===== config.mk =====
export PLATFORM = ihp-sg13g2
export DESIGN_NAME = ext_int_controller
export DESIGN_NICKNAME = d
export VERILOG_FILES = /design/src/rtl/ext_int_controller.sv
export SDC_FILE = /design/constraint.sdc
export NUM_CORES = 1
export LEC_CHECK = 0
export BUFFER_PORTS_ARGS = -buffer_cell sg13g2_buf_2
export CELL_PAD_IN_SITES_DETAIL_PLACEMENT = 0
export CELL_PAD_IN_SITES_GLOBAL_PLACEMENT = 1
export CORE_AREA = 18 18 81 84
export CTS_CLUSTER_SIZE = 5
export DETAILED_ROUTE_END_ITERATION = 10
export DIE_AREA = 0 0 99 102
export PLACE_DENSITY = 0.8
export SYNTH_ARGS = -nofsm -noshare
export SYNTH_HDL_FRONTEND = slang
export SYNTH_SLANG_ARGS = --single-unit

===== constraint.sdc =====
create_clock -name clk -period 1.7 [get_ports clk]
set_clock_uncertainty 0.15 [all_clocks]
set_input_delay 0.255 -clock clk [delete_from_list [all_inputs] [get_ports clk]]
set_output_delay 0.255 -clock clk [all_outputs]
set_load 0.02 [all_outputs]

===== src/rtl/ext_int_controller.sv =====
// External interrupt controller: per-source pending/overrun tracking, mask and global enable,
// round-robin arbitration and a valid/ack/done handshake towards the core.
module ext_int_controller #(
    parameter int unsigned NUM_SRC = 4,
    parameter int unsigned ID_W    = $clog2(NUM_SRC)
) (
    input  logic               clk,
    input  logic               rst_n,
    input  logic [NUM_SRC-1:0] int_req,
    input  logic [NUM_SRC-1:0] int_mask,
    input  logic               global_en,
    output logic               irq_valid,
    output logic [ID_W-1:0]    irq_id,
    input  logic               irq_ack,
    input  logic               irq_done,
    output logic [NUM_SRC-1:0] pending,
    output logic [NUM_SRC-1:0] overrun,
    output logic               busy
);

    typedef enum logic [1:0] {StIdle, StRequest, StService} state_e;

    state_e             state_q;
    logic [NUM_SRC-1:0] pending_q, pending_d;
    logic [NUM_SRC-1:0] overrun_q, overrun_d;
    logic [ID_W-1:0]    irq_id_q;
    logic               irq_valid_q;
    logic [ID_W-1:0]    served_id_q;
    logic [ID_W-1:0]    rr_ptr_q;

    logic [NUM_SRC-1:0] cand;
    logic [NUM_SRC-1:0] ack_vec;
    logic               ack_accept;
    logic               found;
    logic [ID_W-1:0]    winner;
    logic [ID_W-1:0]    probe;

    // (base + off) mod NUM_SRC; operands are always below NUM_SRC, so one subtraction suffices.
    function automatic logic [ID_W-1:0] wrap_add(input logic [ID_W-1:0] base,
                                                 input logic [ID_W:0]   off);
        logic [ID_W:0] s;
        s = {1'b0, base} + off;
        if (s >= (ID_W+1)'(NUM_SRC)) begin
            s = s - (ID_W+1)'(NUM_SRC);
        end
        return s[ID_W-1:0];
    endfunction

    assign cand       = pending_q & int_mask;
    assign ack_accept = (state_q == StRequest) && irq_ack;
    assign ack_vec    = ack_accept ? (NUM_SRC'(1) << irq_id_q) : '0;

    // A request arriving in the same cycle as the ack wins over the clear.
    assign pending_d = (pending_q & ~ack_vec) | int_req;
    assign overrun_d = (overrun_q & ~ack_vec) | (int_req & pending_q);

    always_comb begin
        found  = 1'b0;
        winner = '0;
        probe  = '0;
        for (int k = 0; k < int'(NUM_SRC); k++) begin
            probe = wrap_add(rr_ptr_q, (ID_W+1)'(k));
            if (!found && cand[probe]) begin
                found  = 1'b1;
                winner = probe;
            end
        end
    end

    always_ff @(posedge clk or negedge rst_n) begin
        if (!rst_n) begin
            pending_q <= '0;
            overrun_q <= '0;
        end else begin
            pending_q <= pending_d;
            overrun_q <= overrun_d;
        end
    end

    always_ff @(posedge clk or negedge rst_n) begin
        if (!rst_n) begin
            state_q     <= StIdle;
            irq_valid_q <= 1'b0;
            irq_id_q    <= '0;
            served_id_q <= '0;
            rr_ptr_q    <= '0;
        end else begin
            unique case (state_q)
                StIdle: begin
                    if (global_en && found) begin
                        irq_id_q    <= winner;
                        irq_valid_q <= 1'b1;
                        state_q     <= StRequest;
                    end
                end
                StRequest: begin
                    // Never withdrawn: mask/global_en changes are ignored until the core acks.
                    if (irq_ack) begin
                        served_id_q <= irq_id_q;
                        irq_valid_q <= 1'b0;
                        state_q     <= StService;
                    end
                end
                StService: begin
                    if (irq_done) begin
                        rr_ptr_q <= wrap_add(served_id_q, (ID_W+1)'(1));
                        state_q  <= StIdle;
                    end
                end
                default: begin
                    state_q     <= StIdle;
                    irq_valid_q <= 1'b0;
                end
            endcase
        end
    end

    assign irq_valid = irq_valid_q;
    assign irq_id    = irq_id_q;
    assign pending   = pending_q;
    assign overrun   = overrun_q;
    assign busy      = (state_q != StIdle);

endmodule


===== ihp-sg13g2_excerpts/config.mk =====
# Some lines of ihp-sg13g2/config.mk
# The design's config.mk overrides what is set with ?=.
export DONT_USE_CELLS += \
sg13g2_lgcp_1 \
sg13g2_sighold \
sg13g2_slgcp_1 \
sg13g2_dfrbp_2
export IO_PLACER_V ?= Metal2
export IO_PLACER_H ?= Metal3
export CORE_MARGIN ?= 17.5
export PLACE_DENSITY ?= 0.65
export MIN_ROUTING_LAYER    ?= Metal2
export MAX_ROUTING_LAYER    ?= Metal5

===== ihp-sg13g2_excerpts/tech.lef =====
# Some lines of ihp-sg13g2/lef/sg13g2_tech.lef
LAYER Metal2
  TYPE ROUTING ;
  DIRECTION VERTICAL ;
  PITCH 0.48 ;
  WIDTH 0.20 ;
END Metal2
LAYER Metal3
  TYPE ROUTING ;
  DIRECTION HORIZONTAL ;
  PITCH 0.42 ;
  WIDTH 0.20 ;
END Metal3
LAYER Metal4
  TYPE ROUTING ;
  DIRECTION VERTICAL ;
  PITCH 0.48 ;
  WIDTH 0.20 ;
END Metal4
LAYER Metal5
  TYPE ROUTING ;
  DIRECTION HORIZONTAL ;
  PITCH 0.42 ;
  WIDTH 0.20 ;
END Metal5
# Some lines of ihp-sg13g2/lef/sg13g2_stdcell.lef
SITE CoreSite
  CLASS CORE ;
  SIZE 0.48 BY 3.78 ;
END CoreSite

===== ihp-sg13g2_excerpts/setRC.tcl =====
# Some lines of ihp-sg13g2/setRC.tcl
# kohm/um and pF/um, for estimates until the routed wires are extracted.
set_layer_rc -layer Metal2 -resistance 2.53519E-03 -capacitance 1.69121E-04
set_layer_rc -layer Metal3 -resistance 1.54329E-03 -capacitance 1.82832E-04
set_layer_rc -layer Metal4 -resistance 6.31424E-04 -capacitance 1.66454E-04
set_layer_rc -layer Metal5 -resistance 6.84051E-04 -capacitance 8.57431E-05
set_wire_rc -signal -resistance 2.07259E-03 -capacitance 1.73072E-04
set_wire_rc -clock -resistance 2.48603E-03 -capacitance 1.44812E-04

===== ihp-sg13g2_excerpts/cells.lib =====
/* Excerpt of the cell library that the flow read, with its values unchanged. It holds, for a
   selection of cell families, the type with the most total area after synthesis of the first run.
   It also covers part of the worst setup path after synthesis of the first run. Delay tables are
   given for some arcs of that path, cut to the rows and columns near its slews and loads. Where
   several tables fit an arc's edges, the slowest sets its delay; tables that set no delay on this
   path are left out. Other cells, attributes and tables are omitted. */
/* ihp-sg13g2/lib/sg13g2_stdcell_typ_1p20V_25C.lib */
library (sg13g2_stdcell_typ_1p20V_25C) {
  delay_model : table_lookup;
  capacitive_load_unit (1,pf);
  leakage_power_unit : "1pW";
  time_unit : "1ns";
  voltage_unit : "1V";
  nom_temperature : 25;
  nom_voltage : 1.2;
  operating_conditions (sg13g2_stdcell_typ_1p20V_25C) {
    process : 1;
    temperature : 25;
    voltage : 1.2;
  }
  lu_table_template (TIMING_DELAY_7x7ds1) {
    variable_1 : input_net_transition;
    variable_2 : total_output_net_capacitance;
  }
  cell (sg13g2_a21o_1) {
    area : 12.7008;
    cell_leakage_power : 158.296;
    pin (X) {
      direction : "output";
      function : "((A1*A2)+B1)";
      timing () {
        related_pin : "A2";
        timing_sense : positive_unate;
        timing_type : combinational;
        when : "!B1";
        cell_fall (TIMING_DELAY_7x7ds1) {
          index_1 ("0.0186, 0.0966, 0.174");
          index_2 ("0.001, 0.0234");
          values ( \
            "0.100553, 0.165033", \
            "0.131804, 0.196942", \
            "0.153553, 0.220067" \
          );
        }
      }
    }
    pin (A1) {
      direction : "input";
      capacitance : 0.00271758;
    }
    pin (A2) {
      direction : "input";
      capacitance : 0.00280734;
    }
    pin (B1) {
      direction : "input";
      capacitance : 0.00263163;
    }
  }
  cell (sg13g2_and2_1) {
    area : 9.072;
    cell_leakage_power : 137.61;
    pin (X) {
      direction : "output";
      function : "(A*B)";
    }
    pin (A) {
      direction : "input";
      capacitance : 0.00254256;
    }
    pin (B) {
      direction : "input";
      capacitance : 0.00253612;
    }
  }
  cell (sg13g2_dfrbpq_1) {
    area : 48.9888;
    cell_leakage_power : 510.516;
    pin (Q) {
      direction : "output";
      function : "IQ";
    }
    pin (CLK) {
      direction : "input";
      capacitance : 0.00276968;
    }
    pin (D) {
      direction : "input";
      capacitance : 0.00141962;
    }
    pin (RESET_B) {
      direction : "input";
      capacitance : 0.00508666;
    }
    ff (IQ,IQN) {
      clear : "RESET_B'";
      clocked_on : "CLK";
      next_state : "D";
    }
  }
  cell (sg13g2_nand2_1) {
    area : 7.2576;
    pin (Y) {
      direction : "output";
      function : "!(A*B)";
      timing () {
        related_pin : "B";
        timing_sense : negative_unate;
        timing_type : combinational;
        cell_fall (TIMING_DELAY_7x7ds1) {
          index_1 ("0.0186, 0.0966, 0.174");
          index_2 ("0.001, 0.0234");
          values ( \
            "0.0350609, 0.128175", \
            "0.0596944, 0.16506", \
            "0.0739712, 0.196359" \
          );
        }
      }
    }
    pin (A) {
      direction : "input";
      capacitance : 0.00288593;
    }
    pin (B) {
      direction : "input";
      capacitance : 0.00297812;
    }
  }
  cell (sg13g2_nand3b_1) {
    area : 12.7008;
    cell_leakage_power : 134.524;
    pin (Y) {
      direction : "output";
      function : "!(!A_N*B*C)";
      timing () {
        related_pin : "C";
        timing_sense : negative_unate;
        timing_type : combinational;
        cell_fall (TIMING_DELAY_7x7ds1) {
          index_1 ("0.0186, 0.0966");
          index_2 ("0.001, 0.0234");
          values ( \
            "0.0602347, 0.196311", \
            "0.0852217, 0.226951" \
          );
        }
      }
    }
    pin (A_N) {
      direction : "input";
      capacitance : 0.00222256;
    }
    pin (B) {
      direction : "input";
      capacitance : 0.00297309;
    }
    pin (C) {
      direction : "input";
      capacitance : 0.00298984;
    }
  }
  cell (sg13g2_nor2_1) {
    area : 7.2576;
    cell_leakage_power : 82.9235;
    pin (Y) {
      direction : "output";
      function : "!(A+B)";
    }
    pin (A) {
      direction : "input";
      capacitance : 0.00304068;
    }
    pin (B) {
      direction : "input";
      capacitance : 0.00291906;
    }
  }
  cell (sg13g2_nor2_2) {
    area : 10.8864;
    pin (Y) {
      direction : "output";
      function : "!(A+B)";
      timing () {
        related_pin : "B";
        timing_sense : negative_unate;
        timing_type : combinational;
        cell_rise (TIMING_DELAY_7x7ds1) {
          index_1 ("0.0966, 0.174, 0.3294, 0.6408");
          index_2 ("0.001, 0.0234");
          values ( \
            "0.0515849, 0.133242", \
            "0.062146, 0.161613", \
            "0.0767924, 0.204997", \
            "0.0960221, 0.26652" \
          );
        }
      }
    }
    pin (A) {
      direction : "input";
      capacitance : 0.00580332;
    }
    pin (B) {
      direction : "input";
      capacitance : 0.00560432;
    }
  }
}

Use of the excerpt's cells after synthesis of the first run
Instances and area: dfrbpq_1 (count 17, area 832.8 um^2); a21o_1 (count 8, area 101.6 um^2); nand3b_1 (count 4, area 50.8 um^2); and2_1 (count 5, area 45.4 um^2); nand2_1 (count 6, area 43.5 um^2); nor2_1 (count 5, area 36.3 um^2); nor2_2 (count 1, area 10.9 um^2); types not in the excerpt (15) (count 34, area 337.3 um^2); all cells (count 80, area 1458.6 um^2).

Slew, load and delay along the worst setup path after synthesis of the first run
OpenSTA, ideal clock, no wires.

Kind: input-to-reg. Arrival at the input port: 0.2550 ns.

Arcs: nand3b_1 (timing arc C to Y, edge in and out rise to fall, input transition 0.0000 ns, fanout 6, load 0.0208 pF, cell delay 0.1736 ns); nor2_2 (timing arc B to Y, edge in and out fall to rise, input transition 0.1956 ns, fanout 3, load 0.0089 pF, cell delay 0.1008 ns); nand2_1 (timing arc B to Y, edge in and out rise to fall, input transition 0.0838 ns, fanout 2, load 0.0055 pF, cell delay 0.0766 ns); a21o_1 (timing arc A2 to X, edge in and out fall to fall, input transition 0.0671 ns, fanout 1, load 0.0014 pF, cell delay 0.1212 ns).

Arrival: 0.7272 ns. Data required time: 1.4310 ns. Path slack: 0.7038 ns.

==> flow_summary_export.csv, run 1 <==
group,metric,value,unit
run_status,status,"completed",
timing,min_period,1.135,ns
routing,drc,0,
routing,wl,2839,µm
placed_design,place_inst,106,
power_and_ir_drop,p_leak,148.7,nW
yosys,synth_comb_area_leader,"simple AND/OR/NAND/NOR gates",
timing,drv_fanout,0,
routing,postRouteAntennaNets,0,
power_and_ir_drop,swShare,27.02,%
worst_setup_path,critPathSlowestCell,"nand3b_1",
worst_setup_path,worstReg2RegStart,"state_q[1]$_DFFE_PN0P_",
worst_setup_path,cp_top_family,"simple AND/OR/NAND/NOR gates",
placed_design,io_buffers,24,
clock_tree,clock-sinks,17,
floorplan,rows,17,
worst_setup_path,path_class,"reg -> reg",
timing,finalHoldWorstSlack,0.06033,ns
placed_design,place.gp.congestion,0.4770,
worst_setup_path,start_kind,"register",
floorplan,dieArea,10100,µm²
floorplan,die_w,99,µm
run,max_cap_violations,0,
timing,finalHoldViolations,0,
routing,viasPerCell,5.939,
floorplan,io_pins,25,
worst_setup_path,crit_start,"state_q[1]$_DFFE_PN0P_",
power_and_ir_drop,clkPwrFrac,12.5,%
timing,fmax,881.4,MHz
worst_setup_path,cp-end-kind,"register",
timing,rsz0062_at_grt,"no",
layout,layout_common_cells,"buf_2, dfrbpq_1, inv_1, a21o_1, nand2_1",
clock_tree,cts_setup_buffers,0,
yosys,synth_top_cell_by_area,"dfrbpq_1",
yosys,ys_ff_latch,17,
timing,timing.final.crit_share,66.74,%
yosys,syn_nets,93,
hold_path,holdCritStartpoint,"irq_done",
clock_tree,ctsResizeCount,0,
timing,slew_headroom,89.08,%
yosys,synth_compound_area_share,13.79,%
clock_tree,cts_buffers,5,
layout,fin_nets,126,
worst_setup_path,slowest_delay,0.28,ns
yosys,synth.area.top_cells,"dfrbpq_1, a21o_1, a22oi_1, nand3b_1, and2_1",
layout,final_util,43.71,%
yosys,netlist_area,1459,µm²
yosys,synth_xor_xnor_area_share,0.9952,%
worst_setup_path,path_cells,"nand3b_1, nor2_2, nand2b_1, a21o_1",
hold_path,hold_class,"in -> reg",
routing,drt_iter0_markers,46,
worst_setup_path,cp_max_fo,6,
grt,grt_pass1_vias,710,
yosys,synth_mux_area_share,2.612,%
power_and_ir_drop,peakVddDrop,0.006933,V
clock_tree,cts_hold_buf,0,
clock_tree,cts.path.max_buffers,2,
worst_setup_path,arrival,1.07,ns
layout,final_common_cell,"buf_2",
yosys,yosys_warnings,1,
layout,syn2layout_area_growth,20.15,%
clock_tree,tritoncts,"done",
yosys,yosysTopAreaCellShare,57.10,%
clock_tree,clkTransAtPathRegs,0.06,ns
yosys,synth-seq-area-share,57.10,%
worst_setup_path,cp_num_buf_inv,0,
layout,fin_cells,114,
timing,finalMaxSlewViolations,0,
floorplan,core_area,4010,µm²
clock_tree,clock_tree.root_cell,"buf_2",
power_and_ir_drop,seqPwrFrac,61.0,%
routing,drtPass1Iterations,4,
power_and_ir_drop,p_per_area,719.8,nW/µm²
routing,num_vias,677,
power_and_ir_drop,p_int,0.9206,mW
placed_design,placed_cell_area,1691,µm²
routing,wl_per_cell,24.90,µm
grt,grt_pass1_wl,4572,µm
grt,grt_max_degree,9,
floorplan,die_y,102,µm
worst_setup_path,required,1.64,ns
clock_tree,htreeDepth,2,
clock_tree,clock_latency,0.19,ns
yosys,synth_cell_types,22,
yosys,syn_avg_cell_area,18.23,µm²
layout,num_antenna_cells,0,
timing,tns,0,ns
layout,drive_above_1_share,28.07,%
floorplan,taps,0,
grt,grt_use_total,4.370,%
yosys,synthSimpleGateAreaFrac,23.26,%
grt,antenna_found_initial,0,
timing,setup_violations,0,
yosys,syn_inst,80,
grt,grt_overflow,0,
placed_design,dp_hpwl,2317,µm
layout,fin_area,1753,µm²
power_and_ir_drop,p_comb_share,26.6,%
power_and_ir_drop,p_sw,0.3408,mW
floorplan,initial_core_util,36.38,%
timing,worstMarginPinSlew,0.2738,ns
==> kinds of logic after synthesis <==
family	after synthesis
mux	2
flops	17
buf+inv	6
compound gates	18
xor+xnor	1
simple gates	36
==> state kept, by name, indices dropped and copies added, names as in the netlist <==
name,count
overrun,4
state_q,2
irq_id,2
served_id_q,2
rr_ptr_q,2
irq_valid,1
pending,4
==> area by class of cell <==
cell class                      instances  area (µm²)
Clock buffer                            5       45.36
Clock inverter                          3       16.33
Fill cell                             249        2257
Inverter                                6       32.66
Multi-Input combinational cell         57       593.3
Sequential cell                        17       832.8
Timing Repair Buffer                   26       232.2
==> layer usage <==
| layer | wire length, µm | global-route usage, % |
|---|---|---|
| Metal5 | 0 | 0 |
| Metal3 | 1278 | 7.061 |
| Metal2 | 1486 | 10.77 |
| Metal4 | 73 | 0 |
==> cell usage after synthesis <==
cell      number
inv_1          6
mux2_1         1
or3_1          1
and2_1         5
xor2_1         1
a21o_1         8
nor2_1         5
mux2_2         1
nand2b_1       3
and4_1         1
nor3_1         1
a22oi_1        5
nand3_1        4
nand3b_1       4
nor2_2         1
or2_2          1
o21ai_1        4
dfrbpq_1      17
nor2b_1        1
nand2_1        6
a21oi_1        1
nand4_1        3
==> through the flow <==
step                      setup WS [ns]  power (mW)
after floorplan                  0.7038      0.9867
after global placement           0.5394       1.103
after detailed placement         0.4867       1.116
after CTS                        0.5480       1.272
after global routing             0.4284       1.341
final                            0.5654       1.262
==> final timing paths <==
kind | to | slack (ns) | cells after the start
max in group asynchronous | overrun[0]$_DFF_PN0_ | 1.02 | 2
min | state_q[1]$_DFFE_PN0P_ | 0.06 | 2
max | overrun[1]$_DFF_PN0_ | 0.57 | 4
max reg2reg | overrun[1]$_DFF_PN0_ | 0.57 | 4
min reg2reg | irq_valid$_DFFE_PN0P_ | 0.16 | 2
min in group asynchronous | served_id_q[0]$_DFFE_PN0P_ | 0.09 | 1
==> power by group through the flow <==
stage / Sequential, mW / Clock, mW / Combinational, mW
2_1_floorplan: 0.790 / 0 / 0.197
3_3_place_gp: 0.770 / 0 / 0.333
3_5_place_dp: 0.778 / 0 / 0.337
4_1_cts: 0.769 / 0.163 / 0.339
5_1_grt: 0.783 / 0.185 / 0.373
6_report: 0.769 / 0.158 / 0.335
No activity file was read; power rests on OpenSTA's default activity.
==> inputs of run 2 (changes only) <==
--- a/config.mk
+++ b/config.mk
@@ -8,11 +8,10 @@
 export BUFFER_PORTS_ARGS = -buffer_cell sg13g2_buf_2
 export CELL_PAD_IN_SITES_DETAIL_PLACEMENT = 0
 export CELL_PAD_IN_SITES_GLOBAL_PLACEMENT = 1
-export CORE_AREA = 18 18 81 84
+export CORE_UTILIZATION = 36
 export CTS_CLUSTER_SIZE = 5
 export DETAILED_ROUTE_END_ITERATION = 10
-export DIE_AREA = 0 0 99 102
-export PLACE_DENSITY = 0.8
+export PLACE_DENSITY = 0.81
 export SYNTH_ARGS = -nofsm -noshare
 export SYNTH_HDL_FRONTEND = slang
 export SYNTH_SLANG_ARGS = --single-unit
==> constraint.sdc (replaced) <==
create_clock -name clk -period 0.95 [get_ports clk]
set_clock_uncertainty 0.15 [all_clocks]
set_input_delay 0.1425 -clock clk [delete_from_list [all_inputs] [get_ports clk]]
set_output_delay 0.1425 -clock clk [all_outputs]
set_load 0.02 [all_outputs]
==> run 2 against run 1 <==
  * The flow now finishes with violations (setup timing)
  * Utilization increased by 12 points
  * Sequential cell count unchanged
  * Sequential power increased by 77%
  * Wire length increased by 13%
  * Worst hold slack got worse by 0.012 ns
  * Worst setup slack got worse by 0.62 ns
  * Maximum frequency increased by 12%
  * Register-to-register slack got worse by 0.62 ns
  * Largest power group unchanged
  * Highest routed layer is now Metal5
==> flow_summary_export.csv, run 2 (synthesized netlist as in run 1, its figures left out) <==
group,metric,value,unit
worst_setup_path,cp-end-kind,"register",
worst_setup_path,r2r-end,"irq_id[1]$_DFFE_PN0P_",
floorplan,rows,16,
routing,wl_metal4,92,µm
grt,grt_use_total,4.965,%
floorplan,die_w,98.66,µm
timing,setup_violations,8,
placed_design,io_buffers,24,
worst_setup_path,worstReg2RegStart,"state_q[1]$_DFFE_PN0P_",
placed_design,place.gp.congestion,0.4764,
routing,wl,3214,µm
power_and_ir_drop,p_sw,0.6855,mW
floorplan,initial_core_util,38.07,%
routing,wl_metal2,1814,µm
timing,rsz0062_at_grt,"yes",
timing,drv_fanout,0,
placed_design,place_inst,120,
timing,slew_headroom,94.66,%
worst_setup_path,arrival,0.94,ns
layout,fin_cells,141,
power_and_ir_drop,swShare,27.00,%
timing,finalHoldViolations,0,
worst_setup_path,path_class,"reg -> reg",
worst_setup_path,critPathCapture,"irq_id[1]$_DFFE_PN0P_",
routing,postRouteAntennaNets,0,
floorplan,dieArea,9733,µm²
clock_tree,clock_latency,0.19,ns
clock_tree,clock_tree.root_cell,"buf_2",
hold_path,hold_class,"in -> async",
floorplan,die_y,98.66,µm
power_and_ir_drop,p_comb_share,35.2,%
clock_tree,cts.path.max_buffers,2,
run_status,violations,"setup timing",
floorplan,taps,0,
worst_setup_path,crit_start,"state_q[1]$_DFFE_PN0P_",
floorplan,io_pins,25,
power_and_ir_drop,seqPwrFrac,53.8,%
grt,grt_overflow,0,
placed_design,dp_hpwl,2454,µm
timing,timing.final.crit_share,106.2,%
run,max_cap_violations,0,
power_and_ir_drop,p_per_area,1198,nW/µm²
layout,final_common_cell,"buf_2",
worst_setup_path,start_kind,"register",
timing,worstMarginPinSlew,0.1338,ns
power_and_ir_drop,clkPwrFrac,11.0,%
worst_setup_path,r2r_setup_slack,-0.06,ns
timing,tns,-0.1362,ns
routing,num_vias,795,
grt,antenna_found_initial,0,
routing,drt_iter0_markers,90,
timing,finalMaxSlewViolations,0,
clock_tree,clock-sinks,17,
layout,fin_nets,153,
timing,fmax,991.3,MHz
layout,num_antenna_cells,0,
worst_setup_path,cp_max_fo,3,
worst_setup_path,rr_worst_depth,5,
clock_tree,clkTransAtPathRegs,0.06,ns
routing,metal3WireLength,1296,µm
layout,syn2layout_area_growth,45.27,%
grt,grt_max_degree,9,
routing,drtPass1Iterations,4,
routing,viasPerCell,5.638,
timing,min_period,1.009,ns
clock_tree,tritoncts,"done",
run_status,status,"finished with violations",
routing,wl_per_cell,22.79,µm
clock_tree,htreeDepth,2,
grt,grt_pass1_wl,4874,µm
floorplan,core_area,3832,µm²
worst_setup_path,required,0.89,ns
routing,drc,0,
layout,layout_common_cells,"buf_2, buf_1, dfrbpq_1, inv_1, a21o_1",
layout,drive_above_1_share,39.01,%
power_and_ir_drop,peakVddDrop,0.01570,V
clock_tree,cts_buffers,5,
power_and_ir_drop,p_leak,118.9,nW
timing,timing.final.ws_setup,-0.05875,ns
power_and_ir_drop,p_int,1.853,mW
grt,grt_pass1_vias,792,
run 2: cell types whose count changed in the layout (fill, tap and decap cells not counted), sizes merged:
| cell | delta |
|---|---|
| dlygate4sd3 | +5 |
| buf | +22 |
run 2: worst min-delay path by stage:
stage	to	slack, ns	depth (start not counted)
after floorplan	state_q[1]$_DFFE_PN0P_	0.07	1
after global placement	state_q[0]$_DFFE_PN0P_	0.10	1
after detailed placement	state_q[0]$_DFFE_PN0P_	0.11	1
after CTS	pending[1]$_DFF_PN0_	0.05	1
after global routing	irq_id[1]$_DFFE_PN0P_	0.04	1
final	irq_id[1]$_DFFE_PN0P_	0.05	1
run 2: what timing repair did:
| action | CTS | global route |
|---|---|---|
| gates resized for setup | 4 | 18 |
| endpoints found under the setup margin | 8 | 17 |
| setup buffers | 4 | 5 |
| pin swaps | 2 | 12 |
| hold buffers | 5 | 0 |
| endpoints found under the hold margin | 5 | 0 |
run 2: per-stage QoR:
step           area (µm²)  hold WS [ns]  utilization (%)  setup WS, ns  power [mW]
3_3_place_gp         1811        0.1027            47.25       0.02024       2.053
6_report             2119       0.04786            55.30      -0.05875       2.539
4_1_cts              2003       0.04801            52.27      -0.04041       2.454
5_1_grt              2119       0.03832            55.30      -0.08539       2.685
3_5_place_dp         1811        0.1082            47.25      0.001883       2.079
2_1_floorplan        1462       0.07359                -     -0.002870       1.770
run 2: routing by layer:
layer | up-vias | GRT usage, % | part of all wire, %
Metal2 | 361 | 13.24 | 56
Metal5 | - | 0 | 0.31
Metal3 | 15 | 7.162 | 40
Metal4 | 2 | 0.2567 | 2.9
Metal1 | 417 | - | -
run 2: layout make-up:
class                           instances  area [µm²]
Fill cell                             225        1713
Sequential cell                        17       845.5
Clock buffer                            5       45.36
Multi-Input combinational cell         57       611.5
Inverter                                6       34.47
Timing Repair Buffer                   53       566.1
Clock inverter                          3       16.33
run 2: power groups by stage:
stage	clock (mW)	combinational (mW)	sequential, mW
2_1_floorplan	0	0.352	1.42
3_3_place_gp	0	0.688	1.36
3_5_place_dp	0	0.707	1.37
4_1_cts	0.289	0.810	1.36
5_1_grt	0.329	0.971	1.38
6_report	0.280	0.894	1.36
run 2: worst max-delay path: stages (launching register included):
cell      delay [ns]
dfrbpq_2        0.20
or2_2           0.14
buf_1           0.08
nor2_2          0.05
and2_2          0.12
mux2_1          0.16
==> inputs of run 3 (changes only) <==
--- a/config.mk
+++ b/config.mk
@@ -8,10 +8,11 @@
 export BUFFER_PORTS_ARGS = -buffer_cell sg13g2_buf_2
 export CELL_PAD_IN_SITES_DETAIL_PLACEMENT = 0
 export CELL_PAD_IN_SITES_GLOBAL_PLACEMENT = 1
-export CORE_UTILIZATION = 36
+export CORE_AREA = 18 18 81 84
 export CTS_CLUSTER_SIZE = 5
 export DETAILED_ROUTE_END_ITERATION = 10
-export PLACE_DENSITY = 0.81
+export DIE_AREA = 0 0 99 102
+export PLACE_DENSITY = 0.8
 export SYNTH_ARGS = -nofsm -noshare
 export SYNTH_HDL_FRONTEND = slang
 export SYNTH_SLANG_ARGS = --single-unit
==> constraint.sdc (replaced) <==
create_clock -name clk -period 1 [get_ports clk]
set_clock_uncertainty 0.15 [all_clocks]
set_input_delay 0.15 -clock clk [delete_from_list [all_inputs] [get_ports clk]]
set_output_delay 0.15 -clock clk [all_outputs]
set_load 0.02 [all_outputs]
==> run 3 against run 2 <==
  * First-iteration DRC count is 63% lower
  * Via count is 7.2% lower
  * Largest power group unchanged
  * The run still ends with setup timing unresolved
  * Worst hold slack better by 0.033 ns
  * Global-route usage is 0.41 points lower
  * Clock power is 3% lower
  * Worst setup slack better by 0.040 ns
  * Sequential power is 5% lower
  * Sequential share of layout area is 1.9 points higher
  * Power is 9.0% lower
  * Count of clock-buffer cells in the layout stayed put
  * Utilization is 5.3 points lower
  * Wire length is 5.3% lower
==> flow_summary_export.csv, run 3 (synthesized netlist as in run 1, its figures left out) <==
group,metric,value,unit
grt,grt_use_total,4.558,%
floorplan,die_w,99,µm
grt,grt_max_degree,8,
worst_setup_path,cp.depth,3,
power_and_ir_drop,swShare,26.72,%
placed_design,place.gp.congestion,0.4782,
timing,drv_fanout,0,
timing,fmax,981.9,MHz
power_and_ir_drop,p_comb_share,32.4,%
timing,finalHoldViolations,0,
routing,viasPerCell,5.467,
run,max_cap_violations,0,
timing,timing.final.crit_share,101.8,%
clock_tree,clkTransAtPathRegs,0.06,ns
grt,grt_use_metal3,7.172,%
floorplan,rows,17,
layout,fin_nets,147,
floorplan,taps,0,
hold_path,hold_class,"in -> reg",
timing,setup_violations,2,
grt,antenna_found_initial,0,
placed_design,io_buffers,24,
layout,syn2layout_area_growth,37.44,%
power_and_ir_drop,seqPwrFrac,55.9,%
floorplan,dieArea,10100,µm²
timing,slew_headroom,93.32,%
worst_setup_path,path_class,"reg -> out",
grt,use_metal2,11.47,%
grt,grt_pass1_vias,762,
floorplan,initial_core_util,36.38,%
power_and_ir_drop,p_sw,0.6169,mW
timing,min_period,1.018,ns
worst_setup_path,slowest_delay,0.21,ns
clock_tree,clock_latency,0.20,ns
clock_tree,htreeDepth,2,
worst_setup_path,critPathSlowestCell,"dfrbpq_2",
timing,rsz0062_at_grt,"yes",
worst_setup_path,worstReg2RegStart,"state_q[0]$_DFFE_PN0P_",
clock_tree,cts_buffers,5,
clock_tree,cts.path.max_buffers,2,
placed_design,placed_cell_area,1760,µm²
grt,grt.busiest_layer,"Metal2",
placed_design,dp_hpwl,2372,µm
layout,drive_above_1_share,31.11,%
grt,grt_overflow,0,
power_and_ir_drop,clkPwrFrac,11.7,%
clock_tree,clock_tree.root_cell,"buf_2",
worst_setup_path,arrival,0.72,ns
layout,fin_area,2005,µm²
clock_tree,clock-sinks,17,
worst_setup_path,cp_top_family,"flip-flops",
grt,metal4_usage,0,%
floorplan,io_pins,25,
worst_setup_path,critPathCapture,"busy",
layout,layout_common_cells,"buf_2, dfrbpq_1, buf_1, inv_1, a21o_1",
layout,num-fill-cells,243,
run_status,violations,"setup timing",
grt,grt_pass1_wl,4759,µm
routing,drtPass1Iterations,4,
power_and_ir_drop,peakVddDrop,0.01478,V
power_and_ir_drop,p_int,1.692,mW
routing,wl,3044,µm
worst_setup_path,required,0.70,ns
worst_setup_path,path_cells,"buf_4, or2_2, buf_8",
power_and_ir_drop,power,2.309,mW
run_status,status,"finished with violations",
routing,postRouteAntennaNets,0,
worst_setup_path,cp_max_fo,3,
worst_setup_path,crit_start,"state_q[0]$_DFFE_PN0P_",
worst_setup_path,start_kind,"register",
routing,num_vias,738,
worst_setup_path,cp_num_buf_inv,2,
power_and_ir_drop,p_leak,135.7,nW
worst_setup_path,cp-end-kind,"output port",
floorplan,die_y,102,µm
timing,worstMarginPinSlew,0.1676,ns
clock_tree,tritoncts,"done",
worst_setup_path,r2r_setup_slack,-0.01,ns
worst_setup_path,rr_worst_depth,5,
layout,num_antenna_cells,0,
power_and_ir_drop,p_per_area,1152,nW/µm²
floorplan,core_area,4010,µm²
routing,drt_iter0_markers,33,
timing,finalMaxSlewViolations,0,
layout,final_common_cell,"buf_2",
routing,drc,0,
routing,wl_per_cell,22.55,µm
timing,timing.final.ws_setup,-0.01844,ns
worst_setup_path,r2r-end,"irq_id[1]$_DFFE_PN0P_",
-- run 3: how the worst min path moves through the flow --
stage,start,endpoint,slack (ns),cells past startpoint
2_1_floorplan,irq_done,state_q[1]$_DFFE_PN0P_,0.08,1
3_3_place_gp,served_id_q[0]$_DFFE_PN0P_,rr_ptr_q[0]$_DFFE_PN0P_,0.14,1
3_5_place_dp,irq_valid$_DFFE_PN0P_,irq_valid$_DFFE_PN0P_,0.14,2
4_1_cts,rst_n,overrun[1]$_DFF_PN0_,0.01,1
5_1_grt,global_en,irq_id[0]$_DFFE_PN0P_,0.07,5
6_report,global_en,irq_id[0]$_DFFE_PN0P_,0.08,5
-- run 3: per-layer routing --
metal	vias to the layer above	routed length, µm
Metal4	0	35
Metal1	404	-
Metal3	11	1310
Metal2	323	1698
Metal5	-	0
-- run 3: stage by stage --
stage / TNS, ns / worst slack, ns / cells / utilization (%) / hold slack [ns]
final: -0.03167 / -0.01844 / 135 / 50.00 / 0.08038
after global routing: -0.5179 / -0.07487 / 135 / 50.00 / 0.07305
after global placement: -0.01098 / -0.005857 / 115 / 43.89 / 0.1388
after floorplan: 0 / 0.03599 / 80 / - / 0.08105
after detailed placement: -0.1566 / -0.03610 / 115 / 43.89 / 0.1424
after CTS: 0 / 0.002081 / 130 / 48.10 / 0.01369
-- run 3: power by group through the flow --
stage | Clock, mW | Combinational, mW | Sequential (mW)
detailed placement | 0 | 0.628 | 1.31
global route | 0.316 | 0.825 | 1.31
floorplan | 0 | 0.335 | 1.34
global placement | 0 | 0.617 | 1.29
finish | 0.271 | 0.747 | 1.29
CTS | 0.282 | 0.664 | 1.29
-- run 3: final cells by class --
| type | instances | area [µm²] | share of cell area, % |
|---|---|---|---|
| flip-flops and latches | 17 | 838.3 | 41.81 |
| multi-input cells | 57 | 598.8 | 29.86 |
| repair buffers | 47 | 473.6 | 23.62 |
| clock buffers | 5 | 45.36 | 2.262 |
| inverters | 6 | 32.66 | 1.629 |
| clock inverters | 3 | 16.33 | 0.8145 |
-- run 3: what timing repair did --
action | 4_1_cts | 5_1_grt
pin swaps | 2 | 6
setup buffers | 2 | 5
hold buffers | 5 | 1
endpoints found under the hold margin | 5 | 1
gates resized for setup | 2 | 5
endpoints found under the setup margin | 9 | 12
gates cloned | 0 | 0
-- run 3: worst min-delay path, cell delays in order --
cell and delay, ns:
buf_2 0.06, inv_1 0.06, nor3_1 0.05, nand3_1 0.04
o21ai_1 0.04
